### config.mk
export PLATFORM = ihp-sg13g2
export DESIGN_NAME = baccarat_round_ctrl
export DESIGN_NICKNAME = d
export VERILOG_FILES = /design/src/rtl/baccarat_pkg.sv /design/src/rtl/baccarat_draw_rules.sv /design/src/rtl/baccarat_round_ctrl.sv
export SDC_FILE = /design/constraint.sdc
export NUM_CORES = 1
export LEC_CHECK = 0
export ABC_AREA = 1
export BUFFER_PORTS_ARGS = -buffer_cell sg13g2_buf_1
export CORE_MARGIN = 24
export CORE_UTILIZATION = 40
export CTS_CLUSTER_SIZE = 6
export DETAILED_ROUTE_END_ITERATION = 7
export HOLD_SLACK_MARGIN = 0.06
export PLACE_DENSITY_LB_ADDON = 0.2
export SYNTH_ARGS = -nofsm -noshare
export SYNTH_HDL_FRONTEND = slang
export SYNTH_SLANG_ARGS = --single-unit
### constraint.sdc
create_clock -name slow_clock -period 1.9 [get_ports slow_clock]
set_input_delay 0.19 -clock slow_clock [delete_from_list [all_inputs] [get_ports slow_clock]]
set_output_delay 0.19 -clock slow_clock [all_outputs]
set_load 0.02 [all_outputs]
### src/rtl/baccarat_pkg.sv
// Shared types and helpers for the Baccarat round controller: FSM state
// encoding, card width and card-value / modulo-10 scoring helpers.
package baccarat_pkg;

  localparam int unsigned CARD_W      = 4;
  localparam int unsigned NATURAL_MIN = 8;

  typedef enum logic [3:0] {
    ST_IDLE,
    ST_P1,
    ST_D1,
    ST_P2,
    ST_D2,
    ST_EVAL,
    ST_P3,
    ST_D3,
    ST_RESULT
  } state_t;

  // Pip value of a rank: Ace..9 count face value, tens/faces and illegal ranks count zero.
  function automatic logic [CARD_W-1:0] card_value(input logic [CARD_W-1:0] rank);
    return ((rank >= CARD_W'(1)) && (rank <= CARD_W'(9))) ? rank : '0;
  endfunction

  function automatic logic [CARD_W-1:0] add_mod10(input logic [CARD_W-1:0] a,
                                                  input logic [CARD_W-1:0] b);
    logic [CARD_W:0] s;
    s = {1'b0, a} + {1'b0, b};
    if (s >= (CARD_W+1)'(10)) s = s - (CARD_W+1)'(10);
    return s[CARD_W-1:0];
  endfunction

endpackage

### src/rtl/baccarat_draw_rules.sv
// Dealer third-card decision: the punto-banco tableau when the player drew,
// otherwise the plain "draw on 0-5" rule.
module baccarat_draw_rules
  import baccarat_pkg::*;
(
  input  logic [CARD_W-1:0] dscore,
  input  logic [CARD_W-1:0] v,
  input  logic              player_drew,
  output logic              dealer_draw
);

  always_comb begin
    dealer_draw = 1'b0;
    if (!player_drew) begin
      dealer_draw = (dscore <= CARD_W'(5));
    end else begin
      case (dscore)
        CARD_W'(0), CARD_W'(1), CARD_W'(2): dealer_draw = 1'b1;
        CARD_W'(3): dealer_draw = (v != CARD_W'(8));
        CARD_W'(4): dealer_draw = (v >= CARD_W'(2)) && (v <= CARD_W'(7));
        CARD_W'(5): dealer_draw = (v >= CARD_W'(4)) && (v <= CARD_W'(7));
        CARD_W'(6): dealer_draw = (v >= CARD_W'(6)) && (v <= CARD_W'(7));
        default:    dealer_draw = 1'b0;
      endcase
    end
  end

endmodule

### src/rtl/baccarat_round_ctrl.sv
// Punto-banco round controller: deals cards over a valid/ready handshake,
// keeps running scores, applies the third-card rules and keeps win statistics.
module baccarat_round_ctrl
  import baccarat_pkg::*;
#(
  parameter int unsigned CNT_W        = 8,
  parameter bit          AUTO_RESTART = 1'b0
) (
  input  logic              slow_clock,
  input  logic              resetb,
  input  logic              start,
  input  logic              clear_stats,
  input  logic              card_valid,
  input  logic [CARD_W-1:0] card_rank,
  output logic              card_ready,
  output logic              load_pcard1,
  output logic              load_pcard2,
  output logic              load_pcard3,
  output logic              load_dcard1,
  output logic              load_dcard2,
  output logic              load_dcard3,
  output logic [CARD_W-1:0] pscore,
  output logic [CARD_W-1:0] dscore,
  output logic              player_win_light,
  output logic              dealer_win_light,
  output logic              busy,
  output logic              done,
  output logic [CNT_W-1:0]  player_wins,
  output logic [CNT_W-1:0]  dealer_wins,
  output logic [CNT_W-1:0]  ties
);

  state_t            r_state;
  state_t            w_next;
  logic [CARD_W-1:0] r_pscore, r_dscore, r_v;
  logic              r_plight, r_dlight;
  logic [CNT_W-1:0]  r_pwins, r_dwins, r_ties;

  logic              w_xfer;
  logic [CARD_W-1:0] w_value, w_p_next, w_d_next, w_v_sel;
  logic              w_player_drew, w_dealer_draw, w_natural;
  logic              w_enter_p1, w_enter_result, w_p_gt, w_d_gt;

  assign card_ready = r_state inside {ST_P1, ST_D1, ST_P2, ST_D2, ST_P3, ST_D3};
  assign busy       = !(r_state inside {ST_IDLE, ST_RESULT});
  assign done       = (r_state == ST_RESULT);
  assign w_xfer     = card_valid && card_ready;
  assign w_value    = card_value(card_rank);

  assign load_pcard1 = w_xfer && (r_state == ST_P1);
  assign load_dcard1 = w_xfer && (r_state == ST_D1);
  assign load_pcard2 = w_xfer && (r_state == ST_P2);
  assign load_dcard2 = w_xfer && (r_state == ST_D2);
  assign load_pcard3 = w_xfer && (r_state == ST_P3);
  assign load_dcard3 = w_xfer && (r_state == ST_D3);

  // At the P3 transfer the card is not yet in r_v, so the rule sees the live value.
  assign w_player_drew = (r_state == ST_P3);
  assign w_v_sel       = w_player_drew ? w_value : r_v;
  assign w_natural     = (r_pscore >= CARD_W'(NATURAL_MIN)) ||
                         (r_dscore >= CARD_W'(NATURAL_MIN));

  baccarat_draw_rules u_draw_rules (
    .dscore      (r_dscore),
    .v           (w_v_sel),
    .player_drew (w_player_drew),
    .dealer_draw (w_dealer_draw)
  );

  always_comb begin
    w_p_next = r_pscore;
    w_d_next = r_dscore;
    if (w_xfer) begin
      if (r_state inside {ST_P1, ST_P2, ST_P3}) w_p_next = add_mod10(r_pscore, w_value);
      else                                      w_d_next = add_mod10(r_dscore, w_value);
    end
  end

  always_comb begin
    w_next = r_state;
    case (r_state)
      ST_IDLE:   if (start) w_next = ST_P1;
      ST_P1:     if (w_xfer) w_next = ST_D1;
      ST_D1:     if (w_xfer) w_next = ST_P2;
      ST_P2:     if (w_xfer) w_next = ST_D2;
      ST_D2:     if (w_xfer) w_next = ST_EVAL;
      ST_EVAL: begin
        if (w_natural)                    w_next = ST_RESULT;
        else if (r_pscore <= CARD_W'(5))  w_next = ST_P3;
        else if (w_dealer_draw)           w_next = ST_D3;
        else                              w_next = ST_RESULT;
      end
      ST_P3:     if (w_xfer) w_next = w_dealer_draw ? ST_D3 : ST_RESULT;
      ST_D3:     if (w_xfer) w_next = ST_RESULT;
      ST_RESULT: if (start || AUTO_RESTART) w_next = ST_P1;
      default:   w_next = ST_IDLE;
    endcase
  end

  assign w_enter_p1     = (w_next == ST_P1)     && (r_state != ST_P1);
  assign w_enter_result = (w_next == ST_RESULT) && (r_state != ST_RESULT);
  assign w_p_gt         = (w_p_next > w_d_next);
  assign w_d_gt         = (w_d_next > w_p_next);

  always_ff @(posedge slow_clock or negedge resetb) begin
    if (!resetb) begin
      r_state  <= ST_IDLE;
      r_pscore <= '0;
      r_dscore <= '0;
      r_v      <= '0;
      r_plight <= 1'b0;
      r_dlight <= 1'b0;
      r_pwins  <= '0;
      r_dwins  <= '0;
      r_ties   <= '0;
    end else begin
      r_state <= w_next;

      if (w_enter_p1) begin
        r_pscore <= '0;
        r_dscore <= '0;
        r_plight <= 1'b0;
        r_dlight <= 1'b0;
      end else begin
        r_pscore <= w_p_next;
        r_dscore <= w_d_next;
        if (w_enter_result) begin
          r_plight <= !w_d_gt;
          r_dlight <= !w_p_gt;
        end
      end

      if (w_xfer && (r_state == ST_P3)) r_v <= w_value;

      if (clear_stats) begin
        r_pwins <= '0;
        r_dwins <= '0;
        r_ties  <= '0;
      end else if (w_enter_result) begin
        if (w_p_gt) begin
          if (r_pwins != '1) r_pwins <= r_pwins + CNT_W'(1);
        end else if (w_d_gt) begin
          if (r_dwins != '1) r_dwins <= r_dwins + CNT_W'(1);
        end else begin
          if (r_ties != '1) r_ties <= r_ties + CNT_W'(1);
        end
      end
    end
  end

  assign pscore           = r_pscore;
  assign dscore           = r_dscore;
  assign player_win_light = r_plight;
  assign dealer_win_light = r_dlight;
  assign player_wins      = r_pwins;
  assign dealer_wins      = r_dwins;
  assign ties             = r_ties;

endmodule

* After elaboration in Yosys (flattened, before gate mapping)
Index checks and enable logic that the tools add are counted.
** Cells by class
- Add/sub/neg operators :: 7
- Muxes and demuxes :: 41
- Reductions and logical operators :: 34
- Shifts and indexed selects :: 0
- Div/mod/pow operators :: 0
- $mul :: 0
- Bitwise logic cells :: 0
- Equality and inequality tests :: 24
- Order comparisons :: 14
** Operators with widths (count)
- two-way mux 8 bit :: 14
- two-way mux 4 bit :: 20
- one-hot mux 4 bit (8 select lines) :: 1
- equality test 4 x 3 -> 1 bit (second input constant) :: 7
- adder 8 x 1 -> 8 bit (second input constant) :: 3
- inequality test 8 bit (second input constant) :: 3
- equality test 4 x 2 -> 1 bit (second input constant) :: 4
- nonzero test 2 bit :: 8
- logical AND 1 bit :: 13
- equality test 4 x 1 -> 1 bit (second input constant) :: 3
- less-or-equal comparator 4 x 3 -> 1 bit (second input constant) :: 3
- adder 4 x 4 -> 5 bit :: 2
- >= comparator 5 x 4 -> 1 bit (second input constant) :: 2
- equality test 4 bit (second input constant) :: 2
- >= comparator 4 x 3 -> 1 bit (second input constant) :: 2
- >= comparator 4 bit (second input constant) :: 2
- > comparator 4 bit :: 2
- zero test 4 bit :: 2
- inequality test 4 bit (second input constant) :: 2
- AND reduction 4 bit :: 2
- subtractor 4 bit (second input constant) :: 2
- nonzero test 6 bit :: 1
- two-way mux 1 bit :: 5
- one-hot mux 1 bit (5 select lines) :: 1
- 11 further kinds :: 14
** Word-level totals
- Register bits after elaboration :: 42
- Output and inout port bits :: 43
- Input port bits :: 9
- Bits in writable memories :: 0
- Bits in read-only memories :: 0
- Logic and storage cells :: 129
- Memories kept :: 0
- Bits in latches :: 0

* Logic depth before layout (Yosys ltp)
Gate-level depths: netlist (run 1).
- Depth in word-level cells :: 16
- Mapped depth :: 25
- Mapped depth without buffers :: 24

* Modules after synthesis
From an unflattened synthesis (run 1), not the netlist that was laid out.
** Second synthesis, totals
- Cells, all modules :: 433
- Area, all modules :: 5225.4 sq um
** By module, submodules not included
- baccarat_round_ctrl :: times used 1, cells each 419, area an instance 5085.7 sq um
- baccarat_draw_rules :: times used 1, cells each 14, area an instance 139.7 sq um

* Least setup slack after synthesis (run 1)
Ideal clock, no wire load.
- Path type :: register to register
- Start point :: register r_state[0]
- End point :: register r_dwins[0], in the netlist dealer_wins[0]
- Period minus slack after synthesis :: 1901 ps
- Required time :: 1781 ps
- Path buffers :: 1
- Arrival :: 1782 ps
- Stages on the path, launching flop included :: 18
- Slack :: -1 ps
- Path through :: dfrbpq_1 nor3_1 nor3_2 nand2_2 inv_1 nand2_1 inv_2 nand2_2 o21ai_1 xnor2_1 nand3_1 nor2_2 nand2_2 nand3_1 buf_4 nand2_2 nand2_1 nand2_1
** RTL lines
- start, declared :: line baccarat_round_ctrl.sv:33 : state_t r_state;
- start signal, assigned :: line baccarat_round_ctrl.sv:117 : r_state <= w_next;
- equality test 4 x 1 -> 1 bit, or another cell as far along :: line baccarat_round_ctrl.sv:44 : assign card_ready = r_state inside {ST_P1, ST_D1, ST_P2, ST_D2, ST_P3, ST_D3};
- nonzero test 6 bit * :: line baccarat_round_ctrl.sv:44
- net card_ready :: line baccarat_round_ctrl.sv:15 : output logic card_ready,
- logical AND 1 bit * :: line baccarat_round_ctrl.sv:47 : assign w_xfer = card_valid && card_ready;
- two-way mux 4 bit, or another cell as far along :: line baccarat_round_ctrl.sv:83 : ST_P1: if (w_xfer) w_next = ST_D1;
- one-hot mux 4 bit (8 select lines) :: line baccarat_round_ctrl.sv:81 : case (r_state)
- equality test 4 bit :: line baccarat_round_ctrl.sv:101 : assign w_enter_result = (w_next == ST_RESULT) && (r_state != ST_RESULT);
- logical AND 1 bit :: line baccarat_round_ctrl.sv:101
- nonzero test 2 bit (no line)
- AND reduction 4 bit (no line) *
- end signal, assigned :: line baccarat_round_ctrl.sv:143 : if (r_dwins != '1) r_dwins <= r_dwins + CNT_W'(1);
- end, declared :: line baccarat_round_ctrl.sv:37 : logic [CNT_W-1:0] r_pwins, r_dwins, r_ties;
The timed path passes the listed nets; every way through them passes the cells marked *.
A chain may end at the register's enable or synchronous reset.

* Worst setup path after layout (run 1)
- Start point :: register r_pscore[0], in the netlist pscore[0]
- End point :: register r_ties[2], in the netlist ties[2]
** Between the ends
- Word-level cells in the longest chain between the ends :: 8
** Ends and longest elaborated chain
- start, declared :: line baccarat_round_ctrl.sv:35 : logic [CARD_W-1:0] r_pscore, r_dscore, r_v;
- start signal, assigned :: line baccarat_round_ctrl.sv:125 : r_pscore <= w_p_next;
- adder 4 x 4 -> 5 bit, or another cell as far along :: line baccarat_pkg.sv:28 : s = {1'b0, a} + {1'b0, b};
- subtractor 4 bit, or another cell as far along :: line baccarat_pkg.sv:29 : if (s >= (CARD_W+1)'(10)) s = s - (CARD_W+1)'(10);
- two-way mux 4 bit (on tied branches) :: line baccarat_pkg.sv:29, baccarat_round_ctrl.sv:88
- two-way mux 4 bit or one-hot mux 4 bit (8 select lines) (tied branches) :: line baccarat_round_ctrl.sv:74, baccarat_round_ctrl.sv:81
- two-way mux 4 bit or equality test 4 bit (tied branches) :: line baccarat_round_ctrl.sv:73, baccarat_round_ctrl.sv:101
- > comparator 4 bit, or another cell as far along :: line baccarat_round_ctrl.sv:103 : assign w_d_gt = (w_d_next > w_p_next);
- inequality test 2 bit (no line) or nonzero test 2 bit (tied branches)
- AND reduction 4 bit (no line) *
- end signal, assigned :: line baccarat_round_ctrl.sv:145 : if (r_ties != '1) r_ties <= r_ties + CNT_W'(1);
- end, declared :: line baccarat_round_ctrl.sv:37
Mark *: on every way between the ends. The rest lies on a longest branch, timed or not.

==> summary by stage, run 1 <==
Run status
The flow ran to the end, but the final reports show violations. The final reports fail on setup timing.

Clock tree
The clock tree root driver cell is sg13g2_buf_4. For this design, the CTS-stage hold fixing added 0 buffers. The clock tree buffer depth is 2. The number of buffers created by CTS is 9.

The clock-pin slew of the registers on the worst-case setup and hold paths is 0.04 ns. For this design, the sink count on the clock tree is 39. The CTS tree is done. The total number of H-tree levels is 3. The insertion delay of the later-clocked pin in the worst-skew pair is 0.23 ns.

Timing
The max-fanout violation count was 0. The total setup violations reported at the end of the flow is 10. The relative slew slack is 87.0%.

The final count of pins violating max slew was 0. Timing would allow up to 516 MHz. Setup repair after global routing could not meet its margin everywhere. After layout, the worst path uses 102% of the clock period.

The worst-case clock skew is 0.00629 ns. The minimum setup slack in the final design is -0.0372 ns. The final count of hold timing violations came to 0. The slew of the pin with the lowest slew margin is 0.326 ns.

For the finished layout, the period the worst path requires is 1.94 ns.

Synth
Among all flip-flop cells after synthesis, the most frequent one is sg13g2_dfrbpq_1. Counting instances in the post-synthesis netlist gives the leading cell types as sg13g2_nand2_1, sg13g2_inv_1, sg13g2_nor2_1, sg13g2_dfrbpq_1, sg13g2_a21oi_1. In this run the mean area of a mapped cell was 12.3 um^2. In this run, distinct cell masters in the synthesized netlist total 27. The post-synthesis instance area is 0.00491 mm^2.

The total number of yosys warnings is 1. Summed over its instances, the top area cell type makes up 38.9% of the synthesized netlist area. The most used standard cell by instance count after synthesis is sg13g2_nand2_1.

Synthesis produced a netlist with a net count of 407. By area the synthesized netlist is led by sg13g2_dfrbpq_1, sg13g2_nand2_1, sg13g2_nor2_1. The biggest area contributor in the post-synthesis netlist is sg13g2_dfrbpq_1.

Synthesis inferred 39 register bits. Of the synthesized area, sequential elements account for 38.9%. Counting every instance in the synthesized netlist gives 398.

Global routing
The initial antenna violation count was 0. For this run, the total global-route usage over all layers was measured as 5.86%. Entering global routing, the biggest net connects 9 pins.

The number of global-route vias before repair is 2974. Global routing finished with a remaining overflow of 0. The first global-routing pass estimated 17600 um of wire.

Worst setup path
The kind of end point of the critical path is a flop. The required time of the worst setup path is 2.00 ns. The largest individual stage delay along the critical path comes from the cell sg13g2_dfrbpq_2. The delay of the slowest critical-path stage is 0.19 ns. The kind of critical path is flop to flop. Data on the critical path arrives at its endpoint at 2.03 ns. The signal on the critical path passes through inv_2, buf_1, buf_1, buf_1, buf_1, buf_1, buf_1, buf_1, buf_1, buf_1, buf_1, buf_1, xnor2_1, nand2b_1, nand3_1, nor2_2, nand2_2, nor3_2, buf_8, a21oi_1, nor2_1. The startpoint class of the critical path is a flop.

The cell that appears most often on the critical path is sg13g2_buf_1. The peak fanout along the critical path is 8. Measured in cells, the most critical reg-to-reg path has a length of 21.

Run
Across the run, the number of max-cap violations was 0.

Place
The worst setup slack after placement is -0.242 ns. The placer's final routability congestion estimate is 0.497. Port buffering added 51 buffers. Once detailed placement completed, the half-perimeter wirelength came to 8510 um.

Die
The region available for standard cell placement spans 0.0117 mm^2. For this configuration, the core starts out at a cell density of 42.0%. The top-level port count is 52. The standard-cell row count is 28. The die extent in x is 159 um. The die boundary height is 159 um. The die footprint is 0.0252 mm^2.

Across the placement rows, the number of tap cells is 0.

Detailed routing
The wire length after detailed routing is 10700 um. The count of nets left with antenna violations once routing finished came out at 0. After detailed routing, the number of remaining DRC violations is 0.

For this block, wires on Metal2 add up to 5790 um. The number of DRC markers in iteration 0 is 176. Detailed routing placed a total of 184 um of wire on Metal4. In the detailed route, the total length drawn on Metal3 is 4710 um. The mean routed wirelength per cell is 19.0 um. The first TritonRoute pass finished after 4 iterations. The detailed router placed 2909 vias in this run. Using the TritonRoute via totals, the vias-per-cell ratio works out to 5.19.

Power
Power spread over the standard cell area amounts to 564 mW/mm^2. The worst voltage drop across the vdd grid is 7.24 mV. In this run the static leakage power is 359 nW.

Layout
The layout-stage area growth over the synthesis result is 28.7%. After filler insertion, the fill cell instance count of the layout stands at 715. Measured on the finished design, the core utilization comes to 54.1%. Cells with a size suffix above 1 make up 15.0% of the layout.

The number of inserted diodes is 0. Summing all multi-input logic gate instances after layout gives 0.00274 mm^2. In the final layout, flip-flops and latches occupy 0.00192 mm^2.

The final layout contains 571 nets.

Worst hold path
The number of cells traversed by the worst hold path is 3. The path class of the tightest hold or removal check is input pin to flop.
-- repair_timing --
item,in CTS,in global routing
setup buffers,15,2
endpoints found under the setup margin,23,26
pin swaps,11,21
gates resized for setup,8,24
-- state kept, by name, summed over array words and instances, names as in the netlist --
| signal | count |
|---|---|
| dealer_win_light | 1 |
| dealer_wins | 8 |
| dscore | 4 |
| player_win_light | 1 |
| player_wins | 8 |
| pscore | 4 |
| r_state | 4 |
| r_v | 1 |
| ties | 8 |
-- per-layer routing --
layer	vias to the layer above	track usage, %	part of all wire [%]
Metal4	0	0.0525	1.7
Metal1	1617	-	-
Metal5	-	0	0
Metal3	37	9.37	44
Metal2	1255	14.6	54
-- where the power goes --
part,internal [mW],switching (mW)
registers,1.32,0.0764
clock network,0.175,0.188
logic,0.755,1.05
total,2.25,1.31
-- layout by cell type, fill, tap and decap left out, types with 12 or more instances in the layout --
| cell type | n |
|---|---|
| sg13g2_buf_1 | 149 |
| sg13g2_nand2_1 | 78 |
| sg13g2_inv_1 | 49 |
| sg13g2_nor2_1 | 43 |
| sg13g2_dfrbpq_1 | 35 |
| sg13g2_nand2_2 | 27 |
| sg13g2_nand3_1 | 27 |
| sg13g2_a21oi_1 | 23 |
| sg13g2_o21ai_1 | 21 |
| sg13g2_nor3_1 | 13 |
| sg13g2_nor2_2 | 12 |
| sg13g2_nor2b_1 | 12 |
-- worst paths after layout --
kind / slack [ns] / start / endpoint
min in group asynchronous: 0.25 / resetb / player_wins[2]$_DFFE_PN0P_
hold reg to reg: 0.29 / player_wins[3]$_DFFE_PN0P_ / player_wins[3]$_DFFE_PN0P_
hold / removal: 0.18 / start / r_state[3]$_DFF_PN0_
setup / recovery: -0.04 / pscore[0]$_DFF_PN0_ / ties[2]$_DFFE_PN0P_
setup reg to reg: -0.04 / pscore[0]$_DFF_PN0_ / ties[2]$_DFFE_PN0P_
max in group asynchronous: 1.16 / resetb / dscore[3]$_DFF_PN0_
-- layout make-up --
type,count,share of cell area (%)
multi-input combinational,299,43.4
sequential,39,30.4
clock inverter,1,0.0862
timing repair buffer,157,18.9
clock buffer,9,2.07
inverter,56,5.17
-- critical path, delay by kind of cell (launching register included) --
kind	cells	cell delay, ns
buffers and inverters	13	0.87
flip-flops	1	0.19
XOR/XNOR	1	0.10
AO/OA/AOI/OAI	1	0.06
AND/OR/NAND/NOR	6	0.58
-- cells by family after synthesis --
kind of cell              count (synthesis)  synth area share (%)
xor gates and xnor gates                 11                  3.25
AOI/OAI and AO/OA                        53                  9.95
and+or+nand+nor                         234                  40.1
buffers and inverters                    60                  7.36
DFF                                      39                  38.9
muxes                                     1                 0.370
-- stage by stage --
step	setup TNS (ns)	area (um^2)	total power [mW]	hold WS, ns	cells
2_1_floorplan	0	4910	2.49	0.287	398
3_3_place_gp	-3.49	5930	3.08	0.285	534
3_5_place_dp	-4.36	5930	3.10	0.287	534
4_1_cts	0	6200	3.54	0.167	559
5_1_grt	-4.54	6320	3.86	0.164	561
6_report	-0.117	6320	3.56	0.178	561
Note: power is estimated with default switching activity, not from simulation.
==> inputs of run 2 (changes only) <==
--- a/config.mk
+++ b/config.mk
@@ -6,7 +6,7 @@
 export NUM_CORES = 1
 export LEC_CHECK = 0
 export ABC_AREA = 1
-export BUFFER_PORTS_ARGS = -buffer_cell sg13g2_buf_1
+export BUFFER_PORTS_ARGS = -buffer_cell sg13g2_buf_4
 export CORE_MARGIN = 24
 export CORE_UTILIZATION = 40
 export CTS_CLUSTER_SIZE = 6
==> run 2 against run 1 <==
Against the previous run: the flow still finishes with violations (setup timing); total power rose by 7.7%; non-clock buffer count is 6 higher; first-iteration DRC count down 26%; hold slack lost 0.0084 ns; clock skew hardly changed; combinational power grew 15%; fmax grew 1.0%; global-route usage rose by 0.21 points; utilization grew 3.8 points; final area grew 7.0%; sequential cell count unchanged; setup slack better by 0.019 ns.
==> summary by stage, run 2 (synthesized netlist as in run 1, its figures left out) <==
Run status
The flow ran to the end, but the final reports show violations. The final reports fail on setup timing.

Place
The count of buffers inserted at the top-level ports came to 51 (unchanged). The placer's final routability congestion estimate is 0.496 (-0.14%). The number of placed instances with taps included came to 535 (+0.19%).

The worst setup slack after placement is -0.227 ns (+0.0149 ns). The post-DP HPWL is 8840 um (+3.9%).

Detailed routing
The number of nets with antenna violations after routing was 0 (unchanged). The number of DRC markers in iteration 0 is 130 (-26%). The via count is 2981 (+2.5%). The post-route DRC violation count was 0 (unchanged).

The mean routed wirelength per cell is 19.5 um (+2.6%). The first-pass detailed-route iteration total is 4 (unchanged). The wire length after detailed routing is 11100 um (+3.7%). The detailed-route vias per instance is 5.26 (+1.4%).

Worst setup path
The reg-to-reg setup timing slack is -0.02 ns (+0.02 ns). The cell with the biggest individual delay on the critical path is sg13g2_dfrbpq_2. The required time of the worst setup path was 2.01 ns (about the same).

The delay of the slowest critical-path stage is 0.20 ns (about the same). The startpoint class of the critical path is a flop. The reg-to-reg critical path startpoint is dscore[1]$_DFF_PN0_. The peak fanout along the critical path came to 8 (unchanged). The endpoint arrival time on the critical path is 2.02 ns (about the same). The most numerous cell type found on the critical path is sg13g2_nand2_1.

The count of buffer and inverter cells on the critical path is 2 (-11). The number of cells on the critical path came to 20 (-4.8%). The worst register-to-register path ends at ties[1]$_DFFE_PN0P_.

Traced cell by cell, the critical path runs through xnor2_1, nand2_1, nand2_2, xor2_1, nor2_2, inv_2, nand2_2, nand2_1, nand2_1, nand2_1, nand2_1, nand2_2, nand2_1, nand3_1, nor2_2, nand2_2, nor3_2, buf_8, nand4_1, nand2_1. STA classifies the critical path endpoint as a flop. The kind of critical path is flop to flop. The worst reg2reg path depth is 20 (-4.8%). The kind of cell adding the most delay to the critical path is simple AND/OR/NAND/NOR gates.

Global routing
The number of global-route vias before repair is 2976 (+0.067%). The maximum number of pins on one net before global-route repair is 9 (unchanged). The first-pass GRT wire length came to 18100 um (+3.3%). The initial antenna violation count came to 0 (unchanged). The overflow left after global routing is 0 (unchanged). The global routing usage summed across all routing layers is 6.07% (+0.21 points).

Timing
The worst-case clock skew is 0.00599 ns (-0.000291 ns). Setup repair after global routing could not meet its margin everywhere. The max-fanout violation count came to 0 (unchanged).

The relative slew slack is 86.8% (-0.21 points). The slew of the pin with the lowest slew margin is 0.332 ns (+0.00537 ns). The final count of hold timing violations is 0 (unchanged). The final count of pins violating max slew came to 0 (unchanged). The final critical path time including I/O delays and setup was 1.92 ns (-0.0193 ns). The minimum setup slack in the final design is -0.0179 ns (+0.0193 ns). The maximum clock frequency is 521 MHz (+1.0%). The part of the cycle the worst path needs is 101% (-1.0 points).

The total setup violations reported at the end of the flow is 7 (-3).

Clock tree
The clock tree buffer depth was 2 (unchanged). The CTS tree is done. The clock-pin slew of the registers on the worst-case setup and hold paths is 0.04 ns (about the same). The number of buffers created by CTS is 9 (unchanged). The total number of H-tree levels came to 3 (unchanged). The number of buffers inserted for hold repair after clock tree synthesis is 0 (unchanged). The insertion delay of the later-clocked pin in the worst-skew pair is 0.23 ns (about the same). The number of sinks on the clock net is 39 (unchanged). The tree is rooted in a sg13g2_buf_4.

Layout
The number of inserted diodes is 0 (unchanged). In the layout the commonest cells are sg13g2_buf_1, sg13g2_nand2_1, sg13g2_buf_4, sg13g2_inv_1, sg13g2_nor2_1. The layout-stage area growth over the synthesis result is 37.7%. Leaving out fill and tap cells, the most frequent cell in the layout is sg13g2_buf_1. The fraction of final layout cells sized beyond drive strength 1 is 25.9% (+11 points). The final net count came to 577 (+1.1%). The count of placed standard cells in the final layout, fillers left out is 567 (+1.1%).

Die
The effective utilization at floorplan is 42.0% (unchanged). The total core area is 0.0117 mm^2 (unchanged). The die footprint was 0.0252 mm^2 (unchanged).

The tap cell count was 0 (unchanged). The die extent in x came to 159 um (unchanged). The die boundary height is 159 um (unchanged). The standard-cell row count came to 28 (unchanged). The top-level port count is 52 (unchanged).

Run
The number of maximum-capacitance constraint violations is 0 (unchanged).

Power
The leakage power was 340 nW (-5.4%). The worst voltage drop across the vdd grid is 14.1 mV (+95%). The cell area power density is 568 mW/mm^2 (+0.70%).

Worst hold path
The min-delay analysis places its worst path in the category input pin to asynchronous set/reset pin.
-- run 2: repair_timing --
item / in CTS / in global routing
endpoints found under the setup margin: 22 / 27
resized for setup: 14 / 28
pin swaps: 15 / 24
setup buffers: 24 / 9
-- run 2: metal layers --
| layer | vias to the layer above | wire, um | track usage, % |
|---|---|---|---|
| Metal1 | 1627 | - | - |
| Metal2 | 1304 | 6140 | 15.8 |
| Metal3 | 48 | 4630 | 9.21 |
| Metal4 | 2 | 302 | 0 |
| Metal5 | - | 10 | 0 |
-- run 2: metrics by stage --
| stage | instance area (um^2) | total power, mW | hold slack, ns | util (%) | TNS, ns |
|---|---|---|---|---|---|
| floorplan | 4910 | 2.49 | 0.287 | - | 0 |
| global placement | 6320 | 3.19 | 0.290 | 54.1 | -2.10 |
| detailed placement | 6320 | 3.22 | 0.294 | 54.1 | -4.07 |
| CTS | 6680 | 3.76 | 0.158 | 57.2 | -0.0391 |
| global route | 6760 | 4.14 | 0.149 | 57.8 | -4.01 |
| finish | 6760 | 3.84 | 0.169 | 57.8 | -0.0324 |
-- run 2: area by class of cell --
class / instances / area [um^2]
fillers: 702 / 4930
multi-input cells: 299 / 2750
flip-flops and latches: 39 / 1930
repair buffers: 163 / 1620
clock buffers: 9 / 131
clock inverters: 1 / 5.44
inverters: 56 / 328
-- run 2: how the worst max path moves through the flow --
| stage | start | to | slack, ns |
|---|---|---|---|
| finish | dscore[1]$_DFF_PN0_ | ties[1]$_DFFE_PN0P_ | -0.02 |
| global placement | card_rank[3] | ties[4]$_DFFE_PN0P_ | -0.12 |
| detailed placement | card_rank[3] | ties[3]$_DFFE_PN0P_ | -0.23 |
| global route | dscore[1]$_DFF_PN0_ | ties[1]$_DFFE_PN0P_ | -0.20 |
| CTS | dscore[1]$_DFF_PN0_ | ties[1]$_DFFE_PN0P_ | -0.03 |
| floorplan | r_state[0]$_DFF_PN0_ | dealer_wins[0]$_DFFE_PN0P_ | 0.002 |
-- run 2: power by group --
| part | switching (mW) | internal [mW] | total, mW |
|---|---|---|---|
| clock network | 0.179 | 0.175 | 0.354 |
| logic | 1.12 | 0.949 | 2.07 |
| registers | 0.0860 | 1.33 | 1.41 |
| total | 1.39 | 2.45 | 3.84 |
==> inputs of run 3 (changes only) <==
--- a/config.mk
+++ b/config.mk
@@ -15,4 +15,5 @@
 export PLACE_DENSITY_LB_ADDON = 0.2
 export SYNTH_ARGS = -nofsm -noshare
 export SYNTH_HDL_FRONTEND = slang
+export SYNTH_HIERARCHICAL = 1
 export SYNTH_SLANG_ARGS = --single-unit
==> run 3 against run 2 <==
Against the previous run: the flow still finishes with violations (setup timing); global-route usage increased by 0.29 points; combinational power increased by 3%; sequential power increased by 6%; synthesized area increased by 6.5%; sequential cell count increased by 3; final cell count increased by 13%; highest routed layer is now Metal4.
==> summary by stage, run 3 <==
Die
The die boundary height is 162 um (+2.2%). The die footprint is 0.0263 mm^2 (+4.5%). The tap cell count came to 0 (unchanged). The effective utilization at floorplan is 41.7% (-0.26 points). The total core area is 0.0125 mm^2 (+7.2%). The top-level port count was 52 (unchanged). The standard-cell row count came to 29 (+3.6%).

The die extent in x was 162 um (+2.2%).

Layout
The number of inserted diodes is 0 (unchanged). The final net count is 643 (+11%). The layout-stage area growth over the synthesis result is 42.8%. The commonest non-fill, non-tap cell in the layout is sg13g2_buf_1. The post-route core utilization was 59.6% (+1.8 points).

The fraction of final layout cells sized beyond drive strength 1 is 25.9% (-0.064 points). Leaving out fill and tap cells, the most frequent cells in the layout are sg13g2_buf_1, sg13g2_nand2_1, sg13g2_inv_1, sg13g2_buf_4, sg13g2_nor2_1. The count of placed standard cells in the final layout, fillers left out came to 638 (+13%).

Clock tree
The number of sinks on the clock net came to 42 (+7.7%). The insertion delay of the later-clocked pin in the worst-skew pair is 0.23 ns (about the same). The number of buffers created by CTS was 9 (unchanged).

The CTS tree is done. The cell sitting at the root of the clock tree is a sg13g2_buf_4. The clock-pin slew of the registers on the worst-case setup and hold paths is 0.05 ns (about the same).

The clock tree buffer depth is 2 (unchanged). The total number of H-tree levels is 3 (unchanged).

Global routing
The number of global-route vias before repair is 3305 (+11%). The initial antenna violation count is 0 (unchanged). The first-pass GRT wire length is 19500 um (+7.5%). The overflow left after global routing is 0 (unchanged). The maximum number of pins on one net before global-route repair is 9 (unchanged). The global routing usage summed across all routing layers is 6.36% (+0.29 points).

Timing
The final count of pins violating max slew is 0 (unchanged). The part of the cycle the worst path needs came to 106% (+5.0 points). Setup repair after global routing could not meet its margin everywhere.

The slew of the pin with the lowest slew margin is 0.251 ns (-0.0807 ns). The max-fanout violation count is 0 (unchanged). The final critical path time including I/O delays and setup was 2.01 ns (+0.0957 ns). The minimum setup slack in the final design is -0.114 ns (-0.0957 ns).

The smallest hold slack is 0.106 ns (-0.0635 ns). The total setup violations reported at the end of the flow is 20 (+13). The maximum clock frequency was 497 MHz (-4.8%).

The final count of hold timing violations came to 0 (unchanged). The worst-case clock skew is 0.00551 ns (-0.000482 ns). The relative slew slack is 90.0% (+3.2 points).

Synth
In the post-synthesis netlist, the cell with the most instances is sg13g2_nand2_1. The biggest area contributor in the post-synthesis netlist is sg13g2_dfrbpq_1. The synthesized area per cell is 12.1 um^2 (-2.1%). For this run, the leading register cell type out of synthesis is sg13g2_dfrbpq_1.

By area the synthesized netlist is led by sg13g2_dfrbpq_1, sg13g2_nand2_1, sg13g2_nor2_1. The total number of yosys warnings was 4 (+3). The share of Yosys cell area claimed by the top area cell type is 39.4% (+0.43 points).

The count of mapped cells out of synthesis is 433 (+8.8%). The sequential-to-total area share from yosys stat is 39.4% (+0.43 points). The number of distinct library cells after synthesis is 27 (unchanged).

The total nets after synthesis is 442 (+8.6%). The flop and latch count out of synthesis is 42 (+7.7%). The post-synthesis instance area was 0.00523 mm^2 (+6.5%).

Sorting the synthesized cells by how often they occur yields sg13g2_nand2_1, sg13g2_inv_1, sg13g2_nor2_1, sg13g2_dfrbpq_1, sg13g2_nand3_1.

Run status
The final reports fail on setup timing. The run finished, with violations left.

Place
The number of placed instances with taps included came to 576 (+7.7%). The placer's final routability congestion estimate was 0.498 (+0.34%). The count of buffers inserted at the top-level ports was 51 (unchanged).

The post-DP HPWL came to 9350 um (+5.7%).

Detailed routing
The number of nets with antenna violations after routing was 0 (unchanged). The first-pass detailed-route iteration total is 4 (unchanged). The via count was 3380 (+13%). The mean routed wirelength per cell came to 19.5 um (-0.24%). The number of DRC markers in iteration 0 was 199 (+53%). The detailed-route vias per instance came to 5.30 (+0.77%).

The post-route DRC violation count is 0 (unchanged). The wire length after detailed routing was 12400 um (+12%).

Power
The worst voltage drop across the vdd grid was 13.7 mV (-3.2%). The leakage power is 360 nW (+5.9%). The sum of internal, switching and leakage power is 4.02 mW (+4.8%). The cell area power density came to 539 mW/mm^2 (-5.1%).

Worst setup path
Traced cell by cell, the critical path runs through inv_2, nor2_2, buf_1, buf_1, buf_1, buf_1, buf_1, buf_1, buf_1, buf_1, buf_1, buf_1, buf_1, buf_1, buf_1, buf_1, nand3_1, nor2_2, buf_8. The startpoint class of the critical path is a flop. The most used cell along the critical path is sg13g2_buf_1. The worst setup path is captured at an output pin. The peak fanout along the critical path was 2 (-6). The cell with the biggest individual delay on the critical path is sg13g2_dfrbpq_2. The required time of the worst setup path was 1.71 ns (-0.30 ns). The setup path with the least slack is of type flop to output pin.

The endpoint arrival time on the critical path is 1.82 ns (-0.20 ns). The delay of the slowest critical-path stage is 0.20 ns (about the same).

Worst hold path
In this run the worst hold path is classified as input pin to flop.

Run
The number of maximum-capacitance constraint violations is 0 (unchanged).
-- run 3: worst max-delay path, delay by kind of cell, from the launching register on --
family / cells / cell delay [ns]
flip-flops: 1 / 0.20
AND/OR/NAND/NOR: 3 / 0.29
buffers and inverters: 16 / 1.12
-- run 3: per-layer routing --
metal   wire, um  global-route usage (%)  share of wire, %  vias up
Metal4       696                  0.0690               5.6        0
Metal2      6610                    16.2                53     1472
Metal1         -                       -                 -     1809
Metal5         0                       0                 0        -
Metal3      5130                    9.90                41       99
-- run 3: path summary, 6_finish.rpt --
check | endpoint | depth (start not counted) | slack [ns] | start
max | load_dcard2 | 19 | -0.11 | r_state[2]$_DFF_PN0_
min | player_wins[7]$_DFFE_PN0P_ | 2 | 0.11 | clear_stats
max reg2reg | player_wins[1]$_DFFE_PN0P_ | 21 | -0.05 | pscore[0]$_DFF_PN0_
min reg2reg | player_wins[6]$_DFFE_PN0P_ | 2 | 0.30 | player_wins[6]$_DFFE_PN0P_
max in group asynchronous | r_state[1]$_DFF_PN0_ | 3 | 1.24 | resetb
min in group asynchronous | dealer_wins[5]$_DFFE_PN0P_ | 1 | 0.15 | resetb
-- run 3: cells by family (layout without fill, tap and decap cells) --
logic type,after synthesis,after routing,synth area share [%]
AOI/OAI and AO/OA,50,50,9.06
DFF,42,42,39.4
xor gates and xnor gates,7,7,1.94
buffers and inverters,71,276,7.95
and+or+nand+nor,263,263,41.7
-- run 3: through the flow --
| stage | setup slack, ns | setup TNS, ns | area, um^2 |
|---|---|---|---|
| final | -0.114 | -0.582 | 7460 |
| after global routing | -0.277 | -6.03 | 7460 |
| after CTS | -0.0358 | -0.231 | 7210 |
| after detailed placement | -0.195 | -4.01 | 6680 |
| after global placement | -0.143 | -2.72 | 6680 |
| after floorplan | 0.00511 | 0 | 5230 |
-- run 3: timing repair --
item                                    CTS  global route
hold buffers                              0             0
cloned                                    0             0
gates resized for setup                  45            30
setup buffers                            29            20
pin swaps                                35            40
endpoints found under the setup margin   26            30
-- run 3: final cells by class --
cell class                 count  area (um^2)
fill                         712         5060
clock buffer                   9          131
clock inverter                 6         32.7
inverter                      66          388
sequential                    42         2060
timing repair buffer         195         1870
multi-input combinational    320         2970
-- run 3: power breakdown --
group / switching, mW / internal, mW
registers: 0.0636 / 1.43
logic: 1.15 / 0.978
clock network: 0.216 / 0.184
